<file path="src/rtl/instruction_fetch_unit.sv">
// rtl/instruction_fetch_unit.sv - PC/IR owner: one memory read per control-fetch visit, with stall, redirect and timeout fault
module instruction_fetch_unit #(
   parameter int                ADDR_W      = 32,
   parameter int                INSTR_W     = 32,
   parameter int                PC_STEP     = 4,
   parameter logic [3:0]        FETCH_STATE = 4'd0,
   parameter logic [ADDR_W-1:0] RESET_PC    = '0,
   parameter int                TIMEOUT     = 15
) (
   input  logic               clk,
   input  logic               reset,
   input  logic [3:0]         state,
   input  logic               pc_write,
   input  logic [ADDR_W-1:0]  pc_next,
   input  logic [INSTR_W-1:0] mem_rdata,
   input  logic               mem_ready,
   output logic               mem_req,
   output logic [ADDR_W-1:0]  mem_addr,
   output logic [INSTR_W-1:0] ir,
   output logic [5:0]         opcode,
   output logic [ADDR_W-1:0]  pc,
   output logic               stall,
   output logic               fetch_fault
);

   localparam logic [1:0] S_IDLE = 2'd0;
   localparam logic [1:0] S_REQ  = 2'd1;
   localparam logic [1:0] S_DONE = 2'd2;

   localparam logic [ADDR_W-1:0] STEP = ADDR_W'(PC_STEP);
   localparam logic [7:0]        TMO  = 8'(TIMEOUT);

   logic [1:0] fsm;
   logic [7:0] wait_cnt;
   logic       fault_q;
   logic       in_fetch;
   logic       done_edge;
   logic       tmo_edge;

   assign in_fetch  = (state == FETCH_STATE);
   // Completion and timeout are only meaningful while a request is outstanding.
   assign done_edge = (fsm == S_REQ) && mem_ready;
   assign tmo_edge  = (fsm == S_REQ) && !mem_ready && ((wait_cnt + 8'd1) == TMO);

   // Fetch sequencer: issue one request per fetch visit, wait for ready or give up.
   always_ff @(posedge clk or posedge reset) begin
      if (reset) begin
         fsm      <= S_IDLE;
         wait_cnt <= 8'd0;
         mem_addr <= '0;
         fault_q  <= 1'b0;
      end else begin
         case (fsm)
            S_IDLE: begin
               if (in_fetch && !fault_q) begin
                  fsm      <= S_REQ;
                  mem_addr <= pc;
                  wait_cnt <= 8'd0;
               end
            end
            S_REQ: begin
               if (mem_ready) begin
                  fsm <= S_DONE;
               end else if (tmo_edge) begin
                  fsm     <= S_IDLE;
                  fault_q <= 1'b1;
               end else begin
                  wait_cnt <= wait_cnt + 8'd1;
               end
            end
            S_DONE: begin
               // Holding here while the core sits in fetch prevents a second read.
               if (!in_fetch) fsm <= S_IDLE;
            end
            default: fsm <= S_IDLE;
         endcase
      end
   end

   // Instruction register captures read data only on the completion edge.
   always_ff @(posedge clk or posedge reset) begin
      if (reset) begin
         ir <= '0;
      end else if (done_edge) begin
         ir <= mem_rdata;
      end
   end

   // Program counter: a redirect always beats the sequential increment.
   always_ff @(posedge clk or posedge reset) begin
      if (reset) begin
         pc <= RESET_PC;
      end else if (pc_write) begin
         pc <= pc_next;
      end else if (done_edge) begin
         pc <= pc + STEP;
      end
   end

   assign mem_req     = (fsm == S_REQ);
   assign stall       = (fsm == S_REQ);
   assign fetch_fault = fault_q;
   assign opcode      = ir[INSTR_W-1 -: 6];

endmodule
</file>
<file path="config.mk">
export PLATFORM = asap7
export DESIGN_NAME = instruction_fetch_unit
export DESIGN_NICKNAME = d
export VERILOG_FILES = /design/src/rtl/instruction_fetch_unit.sv
export SDC_FILE = /design/constraint.sdc
export NUM_CORES = 1
export LEC_CHECK = 0
export BUFFER_PORTS_ARGS = -buffer_cell BUFx2_ASAP7_75t_R
export CAP_MARGIN = 20
export CORE_AREA = 0.5 0.5 15.1 15.3
export CORNER = TC
export CTS_CLUSTER_SIZE = 16
export DETAILED_ROUTE_END_ITERATION = 10
export DIE_AREA = 0 0 15.6 15.8
export GPL_TIMING_DRIVEN = 1
export SLEW_MARGIN = 0
export SYNTH_ARGS = -nofsm -noshare
export SYNTH_HDL_FRONTEND = slang
export SYNTH_SLANG_ARGS = --single-unit
</file>
<file path="constraint.sdc">
# times in ps, capacitances in fF
create_clock -name clk -period 880 [get_ports clk]
set_clock_uncertainty 20 [all_clocks]
set_input_delay 132 -clock clk [delete_from_list [all_inputs] [get_ports clk]]
set_output_delay 132 -clock clk [all_outputs]
set_load 1 [all_outputs]
</file>
## After elaboration in Yosys (flattened, before gate mapping)

Cells that the tools add are included.

| operators by class | value |
|---|---|
| add/subtract/negate cells | 2 |
| equal/unequal tests | 8 |
| mux-type cells | 11 |
| bitwise operators | 1 |
| reductions and logical operators | 14 |

Operator list:

| cell | number |
|---|---|
| $mux W32 | 2 |
| $add A32 B3 Y32 const B | 1 |
| $mux W8 | 3 |
| $pmux W8 S2 | 1 |
| $add A8 B1 Y8 const B | 1 |
| $eq A8 B4 Y1 const B | 1 |
| $mux W2 | 4 |
| $ne A2 B2 Y1 const B | 4 |
| $pmux W2 S3 | 1 |
| $reduce_and A3 Y1 | 2 |
| $logic_and A1 B1 Y1 | 4 |
| $logic_not A4 Y1 | 1 |
| $reduce_and A4 Y1 | 1 |
| $reduce_bool A2 Y1 | 2 |
| $ne A3 B2 Y1 const B | 1 |
| $eq A2 B1 Y1 const B | 1 |
| $eq A2 B2 Y1 const B | 1 |
| $logic_not A1 Y1 | 2 |
| $logic_not A2 Y1 | 1 |
| $reduce_and A2 Y1 | 1 |
| $not A1 Y1 | 1 |

| storage, ports and cells | value |
|---|---|
| register bits after elaboration | 107 |
| input port bits | 72 |

## Depth between registers and ports, before layout

Gate-level depths: netlist (run 1).

| logic depth | value |
|---|---|
| word-level depth | 6 |
| gate-level depth with buffers | 7 |
| depth with buffers taken out | 5 |

## Worst setup path before layout (run 1)

OpenSTA, ideal clock, no wires.

| path | value |
|---|---|
| path kind | input to register |
| from | input port state[1] |
| to | register mem_addr[28] |
| setup time | 8.4 ps |
| arrival time | 331.2 ps |
| required time | 851.6 ps |
| slack | 520.4 ps |
| cell stages on the path | 6 |
| path buffers | 3 |
| cells stage by stage | OR4x1 OR4x1 BUFx2 BUFx2 BUFx2 OA21x2 |

| between the ends | value |
|---|---|
| longest elaborated chain between the ends | 3 |

RTL lines:

| item | line | source |
|---|---|---|
| from (decl) | 12 | `input logic [3:0] state,` |
| $logic_not A4 Y1 | 40 | `assign in_fetch = (state == FETCH_STATE);` |
| $logic_and A1 B1 Y1 | 55 | `if (in_fetch && !fault_q) begin` |
| $reduce_and A2 Y1 (no line) | - |  |
| to (signal assigned) | 57 | `mem_addr <= pc;` |
| to (decl) | 18 | `output logic [ADDR_W-1:0] mem_addr,` |

No other way between the ends.
A chain may end at the register's enable or synchronous reset.

## Final worst setup path (run 1)

| path | value |
|---|---|
| from | input port mem_ready |
| to | register pc[2] |

| between the ends | value |
|---|---|
| longest elaborated chain between the ends | 2 |

RTL lines:

| item | line | source |
|---|---|---|
| from (decl) | 16 | `input logic mem_ready,` |
| $logic_and A1 B1 Y1 | 42 | `assign done_edge = (fsm == S_REQ) && mem_ready;` |
| $reduce_bool A2 Y1 (no line) | - |  |
| to (signal assigned) | 94 | `pc <= pc_next;` |
| to (signal assigned) | 96 | `pc <= pc + STEP;` |
| to (decl) | 21 | `output logic [ADDR_W-1:0] pc,` |

No other way between the ends.

==> flow_metrics.py, run 1 <==
metrics = {
    "logic_synthesis": {
        "synth_xor_area_frac": 0.04531,
        "synth_comb_area_leader": "simple AND/OR/NAND/NOR gates",
        "yosys_warnings": 1,
        "synth-compound-area-share": 0.1522,
        "synth-simple-area-share": 0.1992,
        "seq_area_frac_synth": 0.5083,
        "ys_ff_latch": 107,
        "synthesis.instances": 568,
        "synth_adder_area_share": 0,
        "synth_area_um2": 79.80,
        "ys_types": 30,
        "avgSynthCellArea_um2": 0.1405,
    },
    "detailed_routing": {
        "wl_m2_um": 674,
        "drtAntennaViolNets": 0,
        "firstDrtPassIters": 3,
        "viasPerCell": 6.211,
        "drt_wl_total_mm": 1.684,
        "wl_m4_um": 167,
        "wl_m3_um": 774,
        "drtIter0Drc": 90,
        "routedWlPerCell_um": 1.788,
        "drc": 0,
        "vias": 5851,
    },
    "timing": {
        "rsz0062_at_grt": "false",
        "tns_ps": 0,
        "maxSlewHeadroom": 0.2395,
        "slew_violations": 0,
        "finalCriticalPeriod_ps": 464.5,
        "setup_slack_ps": 415.5,
        "hold_violations": 0,
        "finalSetupViolations": 0,
        "max_slew.worst_pin.slew_ps": 243.4,
        "whs_ps": 47.99,
        "fin_crit_sh": 0.5278,
        "timing.fmax_mhz": 2153,
    },
    "pwr": {
        "p_leak_nw": 65.14,
        "power_w": 0.0004008,
        "ir_worst_vdd_uv": 920.0,
        "p_per_area_nw_per_um2": 4013,
    },
    "global_route": {
        "grt_pass1_vias": 5707,
        "grt_max_degree": 64,
        "grt_pass1_wl_mm": 2.682,
        "grt_usage": 0.08375,
        "grt_overflow_total": 0,
    },
    "floorplanning": {
        "dieHeight_um": 15.80,
        "core_area_um2": 211.8,
        "rows": 54,
        "start_util": 0.3768,
        "dieArea_um2": 246.5,
        "io_pins": 177,
        "die_w_um": 15.60,
    },
    "cts": {
        "clk_latency_ps": 68,
        "cts_tree": "done",
        "cts_resized": 0,
        "cts_buffers": 9,
        "cts_sinks": 107,
        "root_buffer": "BUFx4",
        "post-cts-setup-buffers": 0,
        "clk_pin_slew_ps": 32,
        "cts_max_path_buffers": 2,
        "htreeDepth": 3,
        "holdBufCountCts": 0,
    },
    "placement": {
        "hpwl_mm": 1.229,
        "gp_congestion": 0.5662,
        "post-place-ws_ps": 349.5,
        "io_buffers": 176,
    },
    "setup_path": {
        "cp_num_buf_inv": 3,
        "cp_num_cells": 6,
        "crit_required_ps": 910,
        "r2r_cells": 5,
        "rrSetupSlack_ps": 420,
        "startpoint": "mem_ready",
        "r2r-start": "fsm[1]$_DFFE_PP0P_",
        "crit_family": "buffers and inverters",
        "cp_max_fo": 63,
        "worstPathArrival_ps": 494,
        "path_class": "in -> reg",
        "r2r-end": "pc[2]$_DFFE_PP0P_",
        "slowest_delay_ps": 113,
        "crit_slowest_cell": "BUFx3",
        "worstSetupEndpointType": "flip-flop",
        "start_kind": "input pin",
        "path_cells": "BUFx2, INVx1, OR3x1, BUFx3, XNOR2x2, AO21x1",
        "crit_path_end": "pc[2]$_DFFE_PP0P_",
    },
    "flow_run": {
        "maxCapViolCount": 0,
    },
    "layout": {
        "diodes": 0,
        "final_util": 0.4716,
        "drive_gt1_frac": 0.3861,
        "syn_to_final_growth_pct": 25.16,
        "multi_input_area_um2": 31.65,
        "seqCellArea_um2": 40.56,
        "finalNetCount": 901,
        "n_fill_cell": 1152,
    },
    "status": {
        "status": "complete, no violations",
    },
    "hold_path": {
        "hold_path_class": "reg -> reg",
    },
}
==> layout make-up <==
cell class	count	share of cell area
tap	108	0.03153
sequential	107	0.4061
clock inverter	6	0.007737
timing repair buffer	179	0.1311
multi-input combinational	315	0.3169
inverter	110	0.04847
tie	107	0.04686
clock buffer	10	0.01124
==> sequential cells by signal, summed over array words and instances (netlist names) <==
| signal | cells |
|---|---|
| fsm | 2 |
| fetch_fault | 1 |
| mem_addr | 32 |
| wait_cnt | 8 |
| pc | 32 |
| ir | 32 |
==> report_power, final <==
group | internal [W] | switching [W]
combinational | 0.0000762 | 0.0000560
sequential | 0.000165 | 0.0000252
clock | 0.0000274 | 0.0000512
total | 0.000268 | 0.000132
==> synth_stat cells <==
master	n	area, µm²
AND2x2	23	2.012
AND3x1	14	1.225
AND4x1	2	0.2041
AND5x1	1	0.1166
AO21x1	31	2.712
AO21x2	4	0.4082
AO221x1	1	0.1458
AO22x1	1	0.1312
BUFx2	29	2.114
BUFx3	4	0.3499
BUFx4f	1	0.1166
BUFx6f	1	0.1458
DFFASRHQNx1	107	40.56
INVx1	110	4.811
NAND2x1	67	5.861
NAND3x1	1	0.1604
NOR2x1	5	0.4374
OA211x2	2	0.2333
OA21x2	68	6.940
OAI21x1	11	1.283
OAI22x1	2	0.2916
OR2x2	10	0.8748
OR3x1	21	1.837
OR4x1	16	1.633
OR4x2	2	0.2333
OR5x1	10	1.166
OR5x2	1	0.1312
TIEHIx1	1	0.04374
XNOR2x1	6	1.050
XNOR2x2	16	2.566
==> cells by family (layout without fill, tap and decap cells) <==
group | after synthesis | after routing
other | 1 | 107
DFF | 107 | 107
AOI/OAI and AO/OA | 120 | 120
xor gates and xnor gates | 22 | 22
buffers and inverters | 145 | 305
and+or+nand+nor | 173 | 173
==> cell usage in the layout (no fill, tap or decap), types with 2 or more instances in the layout <==
master / Yosys / routed
OR4x2: 2 / 2
DFFASRHQNx1: 107 / 107
NAND2x1: 67 / 67
OAI21x1: 11 / 11
NOR2x1: 5 / 5
AO21x1: 31 / 31
INVx3: 0 / 3
OAI22x1: 2 / 2
XNOR2x2: 16 / 16
OR5x1: 10 / 10
OA21x2: 68 / 68
BUFx3: 4 / 3
OA211x2: 2 / 2
AND3x1: 14 / 14
TIEHIx1: 1 / 107
INVx5: 0 / 3
OR2x2: 10 / 10
INVx1: 110 / 109
AND4x1: 2 / 2
OR4x1: 16 / 16
BUFx2: 29 / 176
AND2x2: 23 / 23
BUFx4: 0 / 9
AO21x2: 4 / 4
OR3x1: 21 / 21
XNOR2x1: 6 / 6
==> worst reg2reg max path, delay by kind of cell (launching register included) <==
| family | cells | stage delay, ps |
|---|---|---|
| and+or+nand+nor | 1 | 103 |
| xor gates and xnor gates | 1 | 73 |
| AOI/OAI and AO/OA | 1 | 19 |
| buffers and inverters | 2 | 154 |
| DFF | 1 | 78 |
==> worst min-delay path by stage <==
stage | slack, ps | to | from | cells after the start
after detailed placement | 49 | wait_cnt[1]$_DFFE_PP0P_ | wait_cnt[1]$_DFFE_PP0P_ | 1
after global routing | 50 | wait_cnt[1]$_DFFE_PP0P_ | wait_cnt[1]$_DFFE_PP0P_ | 1
after floorplan | 44 | wait_cnt[7]$_DFFE_PP0P_ | wait_cnt[7]$_DFFE_PP0P_ | 1
after CTS | 48 | wait_cnt[7]$_DFFE_PP0P_ | wait_cnt[7]$_DFFE_PP0P_ | 1
final | 48 | wait_cnt[1]$_DFFE_PP0P_ | wait_cnt[1]$_DFFE_PP0P_ | 1
after global placement | 47 | wait_cnt[7]$_DFFE_PP0P_ | wait_cnt[7]$_DFFE_PP0P_ | 1
==> metrics by stage <==
| stage | instances | area [µm²] |
|---|---|---|
| 2_1_floorplan | 674 | 84.43 |
| 3_3_place_gp | 926 | 97.98 |
| 3_5_place_dp | 926 | 97.98 |
| 4_1_cts | 942 | 99.87 |
| 5_1_grt | 942 | 99.87 |
| 6_report | 942 | 99.87 |
==> routing by layer <==
| layer | vias to the layer above | part of all wire | global-route usage |
|---|---|---|---|
| M7 | - | 0 | 0 |
| M6 | 0 | 0 | 0 |
| M5 | 0 | 0.040 | 0.02507 |
| M4 | 90 | 0.099 | 0.03694 |
| M3 | 342 | 0.46 | 0.1602 |
| M2 | 3214 | 0.40 | 0.1915 |
| M1 | 2205 | - | - |
No activity file was read; power rests on OpenSTA's default activity.
==> run 2: changes to the inputs <==
==> constraint.sdc (replaced) <==
# times in ps, capacitances in fF
create_clock -name clk -period 430 [get_ports clk]
set_clock_uncertainty 20 [all_clocks]
set_input_delay 64.5 -clock clk [delete_from_list [all_inputs] [get_ports clk]]
set_output_delay 64.5 -clock clk [all_outputs]
set_load 1 [all_outputs]
==> run 2 against run 1 <==
  * Routed wire length up 1.8%
  * Count of clock-buffer cells in the layout rose by 2
  * Critical path depth is 2 lower
  * Flip-flop and latch count is the same
  * Critical path type is now reg -> out
  * Largest cell class unchanged
  * Highest routed layer unchanged
==> flow_metrics.py, run 2 (same netlist as run 1, synthesis figures left out) <==
metrics = {
    "layout": {
        "multi_input_area_um2": 31.65,
        "seqCellArea_um2": 40.56,
        "n_fill_cell": 1153,
        "diodes": 0,
        "stdcell_count": 987,
        "layout_commonest_cell": "BUFx2",
        "reg_top3": "ir: 32 flops, mem_addr: 32 flops, pc: 32 flops",
        "drive_gt1_frac": 0.4175,
        "syn_to_final_growth_pct": 29.27,
        "layout_common_cells": "219 x BUFx2, 109 x INVx1, 107 x DFFASRHQNx1, 107 x TIEHIx1, 68 x OA21x2",
        "finalNetCount": 946,
    },
    "cts": {
        "clk_pin_slew_ps": 31,
        "clk_latency_ps": 68,
        "htreeDepth": 3,
        "root_buffer": "BUFx4",
        "cts_buffers": 9,
        "cts_tree": "done",
        "cts_max_path_buffers": 2,
        "cts_sinks": 107,
    },
    "setup_path": {
        "start_kind": "flip-flop",
        "path_cells": "INVx1, NAND2x1, INVx1, BUFx2",
        "crit_required_ps": 346,
        "worstPathArrival_ps": 267,
        "path_class": "reg -> out",
        "cp_max_fo": 7,
        "rrSetupSlack_ps": 89,
        "r2r-start": "pc[7]$_DFFE_PP0P_",
        "r2r-end": "pc[19]$_DFFE_PP0P_",
        "startpoint": "fsm[0]$_DFFE_PP0P_",
        "crit_slowest_cell": "DFFASRHQNx1",
        "crit_path_frequent_cell": "INVx1",
        "slowest_delay_ps": 75,
        "worstSetupEndpointType": "primary output",
        "r2r_cells": 5,
    },
    "placement": {
        "hpwl_mm": 1.249,
        "post-place-ws_ps": 87.97,
        "io_buffers": 176,
        "gp_congestion": 0.5605,
        "place_inst": 930,
    },
    "hold_path": {
        "hold_end": "pc[23]$_DFFE_PP0P_",
        "hold_path_class": "in -> reg",
        "worstHoldStart": "pc_next[23]",
        "min_path_cells": 3,
    },
    "timing": {
        "finalSetupViolations": 0,
        "max_slew.worst_pin.slew_ps": 161.8,
        "rsz0062_at_grt": "false",
        "maxSlewHeadroom": 0.4943,
        "setup_slack_ps": 78.72,
        "timing.fmax_mhz": 2847,
        "fin_crit_sh": 0.8169,
        "slew_violations": 0,
        "finalCriticalPeriod_ps": 351.3,
        "hold_violations": 0,
        "tns_ps": 0,
    },
    "detailed_routing": {
        "firstDrtPassIters": 3,
        "routedWlPerCell_um": 1.738,
        "drtIter0Drc": 116,
        "vias": 6038,
        "drtAntennaViolNets": 0,
        "drt_wl_total_mm": 1.715,
        "viasPerCell": 6.118,
        "drc": 0,
    },
    "floorplanning": {
        "die_w_um": 15.60,
        "start_util": 0.3768,
        "io_pins": 177,
        "dieArea_um2": 246.5,
        "rows": 54,
        "dieHeight_um": 15.80,
        "core_area_um2": 211.8,
    },
    "status": {
        "status": "complete, no violations",
    },
    "pwr": {
        "p_per_area_nw_per_um2": 7945,
        "p_leak_nw": 68.92,
        "ir_worst_vdd_uv": 2096,
    },
    "global_route": {
        "grt_usage": 0.08540,
        "grt_pass1_vias": 5792,
        "grt_overflow_total": 0,
        "grt_pass1_wl_mm": 2.733,
        "grt_max_degree": 58,
    },
    "flow_run": {
        "maxCapViolCount": 0,
    },
}
==> run 2: worst max-delay path by stage <==
| stage | slack [ps] | to |
|---|---|---|
| after floorplan | 60 | fetch_fault$_DFFE_PP0P_ |
| after global placement | 90 | pc[19]$_DFFE_PP0P_ |
| after detailed placement | 88 | pc[19]$_DFFE_PP0P_ |
| after CTS | 77 | stall |
| after global routing | 62 | mem_req |
| final | 79 | stall |
==> run 2: layout make-up <==
cell class	count	area share
Sequential cell	107	0.3932
Multi-Input combinational cell	315	0.3069
Timing Repair Buffer	224	0.1621
Inverter	110	0.04693
Tie cell	107	0.04537
Tap cell	108	0.03053
Clock buffer	12	0.01201
Clock inverter	4	0.002968
==> run 2: routing by layer <==
layer | share of wire | up-vias | global-route usage | wire length [µm]
M1 | - | 2296 | - | -
M2 | 0.40 | 3280 | 0.1998 | 680
M3 | 0.47 | 371 | 0.1665 | 806
M4 | 0.096 | 91 | 0.02770 | 165
M5 | 0.036 | 0 | 0.02674 | 62
M6 | 0 | 0 | 0 | 0
M7 | 0 | - | 0 | 0
==> run 2: worst max-delay path: cells and delay by family, from the launching register on <==
| kind | cells | cell delay, ps |
|---|---|---|
| and+or+nand+nor | 1 | 34 |
| DFF | 1 | 75 |
| buffers and inverters | 3 | 90 |
==> run 2: metrics by stage <==
step           utilization  hold slack, ps  cell area [µm²]  power [W]
3_5_place_dp        0.4656           48.70            98.62  0.0006708
2_1_floorplan            -           44.07            84.43  0.0005775
5_1_grt             0.4871           2.617            103.2  0.0008523
3_3_place_gp        0.4656           46.23            98.62  0.0006684
6_report            0.4871           7.043            103.2  0.0008195
4_1_cts             0.4871           5.176            103.2  0.0008251
==> run 2: timing repair <==
| item | CTS | global route |
|---|---|---|
| hold endpoints to repair | 41 | 0 |
| resized for setup | 0 | 0 |
| hold buffers | 41 | 0 |
| endpoints found under the setup margin | 0 | 0 |
| setup buffers | 0 | 0 |
==> run 2: power breakdown <==
group          leakage (nW)  total, W  switching [W]  internal [W]
combinational          47.7  0.000279       0.000117      0.000162
sequential             19.4  0.000390      0.0000520      0.000338
clock                  1.78  0.000151      0.0000968     0.0000543
total                  68.9  0.000820       0.000266      0.000553
